File: src/rtl/rv32_branch_predictor.sv
// Bimodal branch predictor for an RV32 fetch stage.
// It holds a table of 2-bit saturating counters indexed by pc[INDEX_BITS+1:2].
// Lookups are registered and return one cycle after the PC is presented.
// The execute stage trains the table, and the block counts the mispredicts it reports.
module rv32_branch_predictor #(
    parameter int unsigned INDEX_BITS = 6
) (
    input  logic        clk,
    input  logic        reset,
    input  logic        stall_in,
    input  logic        flush_in,
    input  logic        lookup_valid_in,
    input  logic [31:0] lookup_pc_in,
    output logic        valid_out,
    output logic        predicted_taken_out,
    input  logic        update_valid_in,
    input  logic [31:0] update_pc_in,
    input  logic        update_taken_in,
    input  logic        update_mispredicted_in,
    output logic [31:0] mispredict_count_out
);

    localparam int unsigned NumEntries = 1 << INDEX_BITS;

    // Counter encoding: 00 strong NT, 01 weak NT, 10 weak T, 11 strong T.
    logic [1:0] table_q [NumEntries];

    logic [INDEX_BITS-1:0] lookup_idx;
    logic [INDEX_BITS-1:0] update_idx;
    logic                  lookup_pred;
    logic [1:0]            update_ctr;
    logic [1:0]            update_ctr_d;

    logic        valid_q, valid_d;
    logic        taken_q, taken_d;
    logic [31:0] mispredict_count_q, mispredict_count_d;

    // The low two PC bits are ignored; instructions are word aligned.
    assign lookup_idx  = lookup_pc_in[INDEX_BITS+1:2];
    assign update_idx  = update_pc_in[INDEX_BITS+1:2];
    // The lookup reads the pre-update value; a same-cycle update is not bypassed.
    assign lookup_pred = table_q[lookup_idx][1];
    assign update_ctr  = table_q[update_idx];

    // Next lookup result: flush beats stall, and stall holds the last result.
    always_comb begin
        valid_d = valid_q;
        taken_d = taken_q;
        if (flush_in) begin
            valid_d = 1'b0;
            taken_d = 1'b0;
        end else if (!stall_in) begin
            valid_d = lookup_valid_in;
            taken_d = lookup_valid_in & lookup_pred;
        end
    end

    // Saturating increment or decrement of the counter being trained.
    always_comb begin
        update_ctr_d = update_ctr;
        if (update_taken_in) begin
            if (update_ctr != 2'b11) begin
                update_ctr_d = update_ctr + 2'b01;
            end
        end else begin
            if (update_ctr != 2'b00) begin
                update_ctr_d = update_ctr - 2'b01;
            end
        end
    end

    // Mispredict counter: it counts only qualified updates and wraps naturally at 2^32.
    always_comb begin
        mispredict_count_d = mispredict_count_q
                           + 32'(update_valid_in & update_mispredicted_in);
    end

    // State registers: reset overrides every lookup, update, stall and flush input.
    always_ff @(posedge clk) begin
        if (reset) begin
            for (int unsigned i = 0; i < NumEntries; i++) begin
                table_q[i] <= 2'b01;
            end
            valid_q            <= 1'b0;
            taken_q            <= 1'b0;
            mispredict_count_q <= 32'd0;
        end else begin
            valid_q            <= valid_d;
            taken_q            <= taken_d;
            mispredict_count_q <= mispredict_count_d;
            // Training ignores stall and flush.
            if (update_valid_in) begin
                table_q[update_idx] <= update_ctr_d;
            end
        end
    end

    assign valid_out            = valid_q;
    assign predicted_taken_out  = taken_q;
    assign mispredict_count_out = mispredict_count_q;

endmodule

File: config.mk
export PLATFORM = ihp-sg13g2
export DESIGN_NAME = rv32_branch_predictor
export DESIGN_NICKNAME = d
export VERILOG_FILES = /design/src/rtl/rv32_branch_predictor.sv
export SDC_FILE = /design/constraint.sdc
export NUM_CORES = 1
export LEC_CHECK = 0
export BUFFER_PORTS_ARGS = -buffer_cell sg13g2_buf_2
export CORE_MARGIN = 20
export CORE_UTILIZATION = 52
export DETAILED_ROUTE_END_ITERATION = 12
export HOLD_SLACK_MARGIN = 0.03
export PLACE_DENSITY = 0.8
export RECOVER_POWER = 50
export SLEW_MARGIN = 20
export SYNTH_ARGS = -nofsm -noshare
export SYNTH_HDL_FRONTEND = slang
export SYNTH_SLANG_ARGS = --single-unit
File: constraint.sdc
create_clock -name clk -period 4.5 [get_ports clk]
set_input_delay 0.675 -clock clk [delete_from_list [all_inputs] [get_ports clk]]
set_output_delay 0.675 -clock clk [all_outputs]
set_load 0.05 [all_outputs]
==> qor.csv, run 1 <==
stage,metric,value,unit
status,status,finished with violations,
status,failing checks,max-fanout violations,
global_route,first-pass GRT wire length,70400,um
global_route,total grt overflow,0,
route,Initial DRC Count,961,
cts,"Clk Latency, worst-skew pair",370,ps
synthesis,"Avg Cell Area, Syn",15.0,sq um
synthesis,Yosys cell types,34,
cts,clk buf depth,3,
die,Die Y,236,um
placement,HPWL after DPL,33800,um
synthesis,top cell type's share of synthesized area,0.398,
synthesis,Post-synth top flop,dfrbpq_1,
cts,# clock sinks,162,
sta,setup violators final,0,
sta,Fmax,313,MHz
route,Vias/cell,6.70,
worst_setup_path,"Req. time, crit path",4740,ps
sta,max-fanout violation count,1,
synthesis,most numerous cell in the Yosys netlist,nand2_1,
worst_setup_path,Worst EP arrival,3440,ps
synthesis,Ys Warns,1,
cts,setup bufs post-CTS,0,
cts,post-CTS sizing,0,
pwr,Static Leakage,1.03,uW
cts,CTS tree,built,
sta,total negative slack,0,ps
synthesis,Synth Register Bits,162,
cts,Num CTS Buffers,49,
synthesis,synth top area cells,"dfrbpq_1 40%, nand2_1 10%, nand3b_1 8.4%, mux4_1 6.5%, o21ai_1 6.4%",
die,Initial Util,0.530,
cts,hold_buf cts,0,
cts,root buffer cell,buf_8,
worst_setup_path,critical path launch point type,input port,
sta,endpoints failing hold,0,
route,WL/cell,28.9,um
die,core area,37700,sq um
pwr,VDD IR max,4020,uV
layout,Nets,1673,
route,Residual DRC,0,
synthesis,synthesized area,20000,sq um
sta,Min Hold Slack,296,ps
die,Boundary Pins,106,
sta,setup repair after global routing missed its margin,no,
sta,min cycle time layout,3200,ps
placement,gpl congestion,0.512,
cts,clock transition at the registers of the reported paths,30,ps
worst_setup_path,crit path kind,in2reg,
synthesis,sequential share of the synthesized area,0.398,
layout,fill count,2005,
die,die area,55600,sq um
pwr,Design Power,3690,uW
synthesis,Syn Inst Count,1331,
cts,CTS H-tree lvls,5,
sta,"Slew Viols, Final",0,
worst_setup_path,crit-path max FO,8,
die,Site Rows,51,
worst_setup_path,crit path cell chain,"buf_1, buf_1, buf_1, buf_1, mux2_1, a22oi_1, nand2_1, o21ai_1, and4_1, and3_1, buf_1, buf_1, o21ai_1",
flow_run,MaxCap Viol Count,0,
global_route,largest net degree at the start of global routing,17,
hold_path,worst hold path class,reg2reg,
synthesis,biggest area consumer among synthesized cells,dfrbpq_1,
worst_setup_path,cell mode on critical path,buf_1,
worst_setup_path,"slowest stage delay, CP",350,ps
layout,Antenna diodes,0,
route,DRT Wirelength,46300,um
die,die width,236,um
sta,Tightest Pin Transition,1160,ps
route,via count,10700,
worst_setup_path,CP endpoint kind,flip-flop,
placement,number of port buffers,53,
global_route,initial antenna violation count,0,
route,DRT Pass-1 Iters,5,
pwr,power density cells,161,nW/um^2
layout,Area Overhead vs Synth,14.7,%
die,Well Taps,0,
sta,normalized max-slew margin,0.539,
global_route,vias in the first global route,10100,
layout,share of cells above drive strength 1,0.0437,
route,post-route ant nets,0,
worst_setup_path,CP max stage cell,and4_1,
synthesis,most frequent cells after synthesis,"288 x nand2_1, 162 x dfrbpq_1, 141 x o21ai_1",
sta,Final Cycle Share,0.711,
global_route,Overall Global Routing Usage,0.110,
sta,Clock Skew,6.24,ps
worst max-delay path, delay by kind of cell:
kind | cells | cell delay [ps]
AOI/OAI and AO/OA | 3 | 340
muxes | 1 | 220
and+or+nand+nor | 3 | 760
buffers and inverters | 6 | 1450
state kept, by name (all words and copies together), names as in the netlist:
signal                cells
mispredict_count_out     32
table_q                 128
valid_out                 1
predicted_taken_out       1
layout by cell type, fill, tap and decap left out:
master and instances:
mux2_1 29, nand2_1 288, buf_2 15, and4_1 10
nand3b_1 132, buf_16 16, a221oi_1 3, inv_1 5
xor2_1 19, a22oi_1 81, or2_1 2, nor2_2 1
and3_1 6, tiehi 162, buf_8 33, inv_2 1
nor3_1 6, and2_1 19, nor2b_1 20, nor3_2 1
a21o_1 3, nand2_2 3, nor4_1 2, nand3_1 79
nand2b_1 14, nand4_1 7, buf_1 176, dfrbpq_1 162
a21oi_1 11, mux4_1 34, nor2_1 108, o21ai_1 141
xnor2_1 12
metrics by stage:
step,cells,area [sq um],setup slack (ps),util
after floorplan,1492,21100,2350,-
after global placement,1550,21400,1300,0.569
after detailed placement,1550,21400,1270,0.569
after CTS,1601,23000,1650,0.610
after global routing,1601,22900,1220,0.607
final,1601,22900,1300,0.607
metal layers:
metal,global-route usage,routed length [um],vias up
Metal1,-,-,5185
Metal2,0.272,21900,4904
Metal3,0.169,20100,618
Metal4,0.0104,4130,15
Metal5,0,90,-
worst paths after layout:
path,cells after the start,to,slack (ps),start
hold / removal,2,predicted_taken_out$_SDFFE_PP0N_,300,predicted_taken_out$_SDFFE_PP0N_
setup reg to reg,10,table_q[21][1]$_SDFFCE_PN0P_,2390,table_q[46][0]$_SDFFCE_PN1P_
setup / recovery,13,table_q[47][1]$_SDFFCE_PN0P_,1300,update_pc_in[2]
hold reg to reg,2,predicted_taken_out$_SDFFE_PP0N_,300,predicted_taken_out$_SDFFE_PP0N_
layout make-up:
| type | count | area (sq um) | area share |
|---|---|---|---|
| Multi-Input combinational cell | 1031 | 10800 | 0.473 |
| Sequential cell | 162 | 7940 | 0.347 |
| Clock buffer | 49 | 1500 | 0.0657 |
| Timing Repair Buffer | 191 | 1410 | 0.0618 |
| Tie cell | 162 | 1180 | 0.0514 |
| Inverter | 4 | 23.6 | 0.00103 |
| Clock inverter | 2 | 10.9 | 0.000476 |
cell families after synthesis:
logic type | count (synthesis) | synth area share
buf+inv | 137 | 0.0593
compound gates | 239 | 0.117
flops | 162 | 0.398
simple gates | 698 | 0.311
xor+xnor | 31 | 0.0226
mux | 63 | 0.0913
other cells | 1 | 0.000364
power breakdown:
group	internal (uW)	total [uW]	switching, uW
sequential	1880	1880	3.22
combinational	87.9	255	167
clock	1060	1560	499
total	3020	3690	669
No activity file was read; power rests on OpenSTA's default activity.
==> run 2: changes to the inputs <==
--- a/config.mk
+++ b/config.mk
@@ -5,12 +5,13 @@
 export SDC_FILE = /design/constraint.sdc
 export NUM_CORES = 1
 export LEC_CHECK = 0
+export ABC_AREA = 1
 export BUFFER_PORTS_ARGS = -buffer_cell sg13g2_buf_2
 export CORE_MARGIN = 20
 export CORE_UTILIZATION = 52
 export DETAILED_ROUTE_END_ITERATION = 12
 export HOLD_SLACK_MARGIN = 0.03
-export PLACE_DENSITY = 0.8
+export PLACE_DENSITY = 0.82
 export RECOVER_POWER = 50
 export SLEW_MARGIN = 20
 export SYNTH_ARGS = -nofsm -noshare
==> constraint.sdc (replaced) <==
create_clock -name clk -period 2.95 [get_ports clk]
set_input_delay 0.4425 -clock clk [delete_from_list [all_inputs] [get_ports clk]]
set_output_delay 0.4425 -clock clk [all_outputs]
set_load 0.05 [all_outputs]
==> qor.csv, run 2 <==
stage,metric,value,unit
status,failing checks,max-fanout violations,
layout,Antenna diodes,0,
pwr,switching power,918,uW
sta,setup violators final,0,
sta,"Slew Viols, Final",0,
route,Initial DRC Count,542,
die,Boundary Pins,106,
layout,fill count,1428,
placement,gpl congestion,0.521,
cts,CTS tree,built,
die,die width,211,um
sta,endpoints failing hold,0,
cts,root buffer cell,buf_8,
route,WL/cell,25.2,um
pwr,Static Leakage,0.714,uW
die,Die Y,211,um
sta,Clock Skew,7.55,ps
worst_setup_path,R2R cell count,11,
placement,HPWL after DPL,24800,um
synthesis,Yosys cell types,28,
synthesis,biggest area consumer among synthesized cells,dfrbpq_1,
cts,hold_buf cts,0,
cts,"Clk Latency, worst-skew pair",370,ps
layout,Area Overhead vs Synth,21.7,%
placement,number of port buffers,53,
sta,min cycle time layout,2450,ps
flow_run,MaxCap Viol Count,0,
sta,normalized max-slew margin,0.846,
synthesis,Ys Warns,1,
sta,Fmax,408,MHz
layout,max reg flops,128,
synthesis,Synth Register Bits,162,
status,status,finished with violations,
pwr,Sw Share,0.168,
cts,CTS H-tree lvls,5,
synthesis,"Avg Cell Area, Syn",14.8,sq um
worst_setup_path,critical path launch point type,input port,
cts,clk buf depth,3,
die,core area,28300,sq um
hold_path,worst hold path class,in2reg,
cts,setup bufs post-CTS,0,
sta,Final Cycle Share,0.831,
route,via count,8026,
placement,dpl cells,1267,
die,Initial Util,0.536,
cts,Num CTS Buffers,49,
synthesis,most frequent cells after synthesis,"162 x dfrbpq_1, 139 x inv_1, 112 x nor2_1",
synthesis,synth top area cells,"dfrbpq_1 52%, nor3_1 6.1%, a21oi_1 6.0%, nand3_1 5.4%, nor2_1 5.3%",
synthesis,most numerous cell in the Yosys netlist,dfrbpq_1,
route,DRT Wirelength,33200,um
worst_setup_path,Worst EP arrival,2700,ps
global_route,first-pass GRT wire length,51200,um
global_route,Overall Global Routing Usage,0.0994,
worst_setup_path,R2R Path End,mispredict_count_out[31]$_SDFF_PP0_,
pwr,Comb power frac,0.047,
global_route,largest net degree at the start of global routing,17,
die,Site Rows,44,
worst_setup_path,register-to-register setup slack,560,ps
synthesis,top cell type's share of synthesized area,0.522,
global_route,vias in the first global route,7668,
worst_setup_path,CP endpoint kind,flip-flop,
layout,multi-input logic area,6080,sq um
worst_setup_path,"Req. time, crit path",3190,ps
route,Vias/cell,6.09,
sta,total negative slack,0,ps
worst_setup_path,Reg2Reg Launch Point,mispredict_count_out[1]$_SDFF_PP0_,
cts,# clock sinks,162,
worst_setup_path,cell mode on critical path,buf_1,
worst_setup_path,crit-path max FO,8,
pwr,power density cells,295,nW/um^2
worst_setup_path,crit path cell chain,"buf_1, inv_1, nand3_1, inv_1, buf_1, a22oi_1, nand4_1, a22oi_1, nand2_1, nor4_1, nand2_1, nand2_1, buf_1, buf_1, o21ai_1",
placement,Place WS,321,ps
pwr,Int Power,4540,uW
global_route,total grt overflow,0,
die,die area,44500,sq um
worst_setup_path,CP Capture Point,table_q[48][1]$_SDFFCE_PN0P_,
cts,post-CTS sizing,0,
die,Well Taps,0,
layout,most frequent cells in the layout,"162 x dfrbpq_1, 162 x tiehi, 141 x inv_1, 112 x nor2_1, 112 x buf_1",
route,post-route ant nets,0,
global_route,initial antenna violation count,0,
sta,setup repair after global routing missed its margin,no,
synthesis,sequential share of the synthesized area,0.522,
worst_setup_path,crit path from,update_pc_in[4],
cts,clock transition at the registers of the reported paths,20,ps
layout,register area,7940,sq um
sta,setup ws final,497,ps
synthesis,Syn Inst Count,1026,
layout,Non-Filler Instances,1318,
pwr,Clk pwr share,0.427,
worst_setup_path,crit path kind,in2reg,
layout,Nets,1390,
worst_setup_path,"slowest stage delay, CP",250,ps
route,Residual DRC,0,
synthesis,Post-synth top flop,dfrbpq_1,
route,DRT Pass-1 Iters,4,
sta,Tightest Pin Transition,386,ps
worst_setup_path,CP max stage cell,buf_1,
pwr,VDD IR max,14700,uV
sta,max-fanout violation count,1,
synthesis,synthesized area,15200,sq um
layout,share of cells above drive strength 1,0.0592,
pwr,part of the power in registers,0.526,
layout,largest reg by FF count,table_q,
-- run 2: cell count changes in the layout (fill, tap and decap cells not counted), sizes merged, moves of 19 or more --
cell / before / now
nand2: 291 / 29
inv: 6 / 142
nand3b: 132 / 2
nor3: 7 / 107
a21oi: 11 / 100
buf: 240 / 183
o21ai: 141 / 86
mux4: 34 / 0
mux2: 29 / 0
xor2: 19 / 0
-- run 2: worst min path at each step --
stage / start / to / slack [ps] / cells past startpoint
floorplan: table_q[40][0]$_SDFFCE_PN1P_ / table_q[40][0]$_SDFFCE_PN1P_ / 280 / 2
global placement: valid_out$_SDFFE_PP0N_ / valid_out$_SDFFE_PP0N_ / 290 / 2
detailed placement: valid_out$_SDFFE_PP0N_ / valid_out$_SDFFE_PP0N_ / 290 / 2
CTS: stall_in / predicted_taken_out$_SDFFE_PP0N_ / 240 / 3
global route: flush_in / predicted_taken_out$_SDFFE_PP0N_ / 240 / 3
finish: stall_in / predicted_taken_out$_SDFFE_PP0N_ / 260 / 3
-- run 2: stage by stage --
step	total power (uW)	utilization	hold WS [ps]	cell area, sq um
global placement	3130	0.602	285	17100
global route	5580	0.653	236	18500
finish	5450	0.653	255	18500
CTS	5450	0.655	241	18600
floorplan	3050	-	277	16400
detailed placement	3140	0.602	292	17100
-- run 2: logic make-up (layout without fill, tap and decap cells) --
logic type / count (synthesis) / count (layout) / synth area share
other: 1 / 162 / 0.000477
AO/OA/AOI/OAI: 271 / 271 / 0.174
buffers and inverters: 194 / 325 / 0.0771
AND/OR/NAND/NOR: 398 / 398 / 0.227
flip-flops: 162 / 162 / 0.522
-- run 2: cell type report --
cell class,instances,share of cell area
repair buffers,134,0.0556
flip-flops and latches,162,0.429
multi-input cells,669,0.329
inverters,140,0.0413
tie cells,162,0.0636
clock buffers,49,0.0813
clock inverters,2,0.000588
-- run 2: worst max-delay path, delay by kind of cell --
| family | cells | cell delay [ps] |
|---|---|---|
| compound gates | 3 | 410 |
| buf+inv | 6 | 1020 |
| simple gates | 6 | 820 |
-- run 2: power by group through the flow --
| stage | clock, uW | sequential, uW | combinational [uW] |
|---|---|---|---|
| 3_5_place_dp | 0 | 2890 | 246 |
| 4_1_cts | 2330 | 2870 | 247 |
| 2_1_floorplan | 0 | 2890 | 158 |
| 3_3_place_gp | 0 | 2890 | 242 |
| 5_1_grt | 2430 | 2870 | 282 |
| 6_report | 2330 | 2870 | 256 |
-- run 2: routing by layer --
layer / vias up / track usage / routed length (um)
Metal5: - / 0.000233 / 133
Metal4: 20 / 0.00744 / 2680
Metal3: 388 / 0.157 / 14200
Metal2: 3531 / 0.243 / 16200
Metal1: 4087 / - / -
==> run 3: changes to the inputs <==
--- a/config.mk
+++ b/config.mk
@@ -11,7 +11,7 @@
 export CORE_UTILIZATION = 52
 export DETAILED_ROUTE_END_ITERATION = 12
 export HOLD_SLACK_MARGIN = 0.03
-export PLACE_DENSITY = 0.82
+export PLACE_DENSITY = 0.85
 export RECOVER_POWER = 50
 export SLEW_MARGIN = 20
 export SYNTH_ARGS = -nofsm -noshare
==> constraint.sdc (replaced) <==
create_clock -name clk -period 2.11 [get_ports clk]
set_input_delay 0.3165 -clock clk [delete_from_list [all_inputs] [get_ports clk]]
set_output_delay 0.3165 -clock clk [all_outputs]
set_load 0.05 [all_outputs]
==> qor.csv, run 3 (synthesis results as in run 2) <==
stage,metric,value,unit
status,status,finished with violations,
status,failing checks,max-fanout violations,
global_route,GRT Metal2 Usage,0.261,
layout,Antenna diodes,0,
pwr,Static Leakage,0.699,uW
cts,CTS H-tree lvls,5,
die,Die Y,211,um
sta,setup repair after global routing missed its margin,no,
sta,Final Cycle Share,0.926,
layout,register area,7940,sq um
die,die width,211,um
die,Well Taps,0,
die,core area,28300,sq um
worst_setup_path,crit-path max FO,8,
sta,endpoints failing hold,0,
sta,max-fanout violation count,1,
worst_setup_path,Reg2Reg Launch Point,mispredict_count_out[1]$_SDFF_PP0_,
hold_path,cell count of the worst hold path,3,
flow_run,MaxCap Viol Count,0,
global_route,initial antenna violation count,0,
layout,most frequent cells in the layout,"162 x dfrbpq_1, 162 x tiehi, 141 x inv_1, 117 x buf_1, 112 x nor2_1",
global_route,vias in the first global route,7936,
layout,Area Overhead vs Synth,23.5,%
cts,"Clk Latency, worst-skew pair",380,ps
layout,Nets,1415,
cts,CTS tree,built,
layout,largest reg by FF count,table_q,
hold_path,min-delay src,flush_in,
pwr,VDD IR max,9220,uV
die,Boundary Pins,106,
global_route,first-pass GRT wire length,53100,um
route,DRT Wirelength,34200,um
sta,normalized max-slew margin,0.849,
placement,gpl congestion,0.498,
die,Initial Util,0.536,
layout,fill count,1397,
worst_setup_path,register-to-register setup slack,230,ps
sta,Clock Skew,16.8,ps
cts,Num CTS Buffers,49,
layout,max reg flops,128,
sta,min cycle time layout,1950,ps
worst_setup_path,crit path kind,in2reg,
sta,setup ws final,156,ps
cts,clk buf depth,3,
placement,HPWL after DPL,25600,um
hold_path,Hold Crit Endpoint,valid_out$_SDFFE_PP0N_,
worst_setup_path,CP endpoint kind,flip-flop,
global_route,Overall Global Routing Usage,0.103,
die,Site Rows,44,
worst_setup_path,R2R Path End,mispredict_count_out[31]$_SDFF_PP0_,
worst_setup_path,Worst EP arrival,2200,ps
cts,clock transition at the registers of the reported paths,30,ps
global_route,GRT busiest layer,Metal2,
layout,multi-input logic area,6090,sq um
global_route,routing usage on Metal4,0.00744,
route,via count,8321,
route,WL/cell,25.5,um
cts,# clock sinks,162,
sta,setup violators final,0,
cts,hold_buf cts,0,
global_route,GR Layer Usage Metal3,0.156,
route,post-route ant nets,0,
die,die area,44500,sq um
worst_setup_path,"Req. time, crit path",2350,ps
placement,Place WS,-48.1,ps
cts,root buffer cell,buf_8,
route,Initial DRC Count,642,
global_route,largest net degree at the start of global routing,17,
hold_path,worst hold path class,in2reg,
worst_setup_path,R2R cell count,13,
route,Vias/cell,6.20,
pwr,Design Power,7640,uW
sta,Fmax,512,MHz
route,DRT Pass-1 Iters,5,
route,Residual DRC,0,
global_route,total grt overflow,0,
layout,share of cells above drive strength 1,0.0737,
pwr,power density cells,407,nW/um^2
placement,number of port buffers,53,
worst_setup_path,critical path launch point type,input port,
sta,"Slew Viols, Final",0,
sta,Tightest Pin Transition,379,ps
run 3: cell count changes in the layout (fill, tap and decap cells not counted), sizes merged:
| cell | previous run | this run |
|---|---|---|
| buf | 183 | 208 |
run 3: worst max path at each step:
stage,endpoint,start
2_1_floorplan,mispredict_count_out[31]$_SDFF_PP0_,mispredict_count_out[1]$_SDFF_PP0_
3_3_place_gp,table_q[7][1]$_SDFFCE_PN0P_,update_pc_in[4]
3_5_place_dp,table_q[2][1]$_SDFFCE_PN0P_,update_pc_in[4]
4_1_cts,mispredict_count_out[31]$_SDFF_PP0_,mispredict_count_out[1]$_SDFF_PP0_
5_1_grt,mispredict_count_out[31]$_SDFF_PP0_,mispredict_count_out[1]$_SDFF_PP0_
6_report,table_q[19][0]$_SDFFCE_PN1P_,update_pc_in[3]
run 3: stage by stage:
stage	instances	setup TNS, ps	hold slack, ps	cell area (sq um)	utilization
floorplan	1187	0	277	16400	-
global placement	1288	0	285	17300	0.611
detailed placement	1288	-647	298	17300	0.611
CTS	1339	0	119	18800	0.665
global route	1343	0	69.7	18800	0.662
finish	1343	0	124	18800	0.662
run 3: area by class of cell:
type	count	area share
tie cells	162	0.0626
repair buffers	159	0.0691
clock inverters	2	0.000580
flip-flops and latches	162	0.423
inverters	140	0.0407
multi-input cells	669	0.324
clock buffers	49	0.0801
run 3: per-layer routing:
| layer | up-vias | routed length [um] |
|---|---|---|
| Metal1 | 4138 | - |
| Metal2 | 3673 | 16700 |
| Metal3 | 492 | 14300 |
| Metal4 | 18 | 3170 |
| Metal5 | - | 139 |
run 3: where the power goes:
group          switching, uW  internal (uW)
clock network            993           2250
registers               5.85           4000
logic                    276            110
total                   1280           6360
run 3: worst max-delay path: stages:
cell     delay, ps
buf_1          100
inv_1           60
nor2_1          50
nand2_1         50
inv_1           50
buf_1          220
a22oi_1        130
nand4_1        150
a22oi_1        140
nand4_1        160
or2_1          160
a21oi_1        130
buf_1          230
buf_2          170
a21oi_1         80
run 3: what timing repair did:
item,in CTS,in global routing
setup buffers,0,4
endpoints found under the setup margin,0,3
resized for setup,0,0
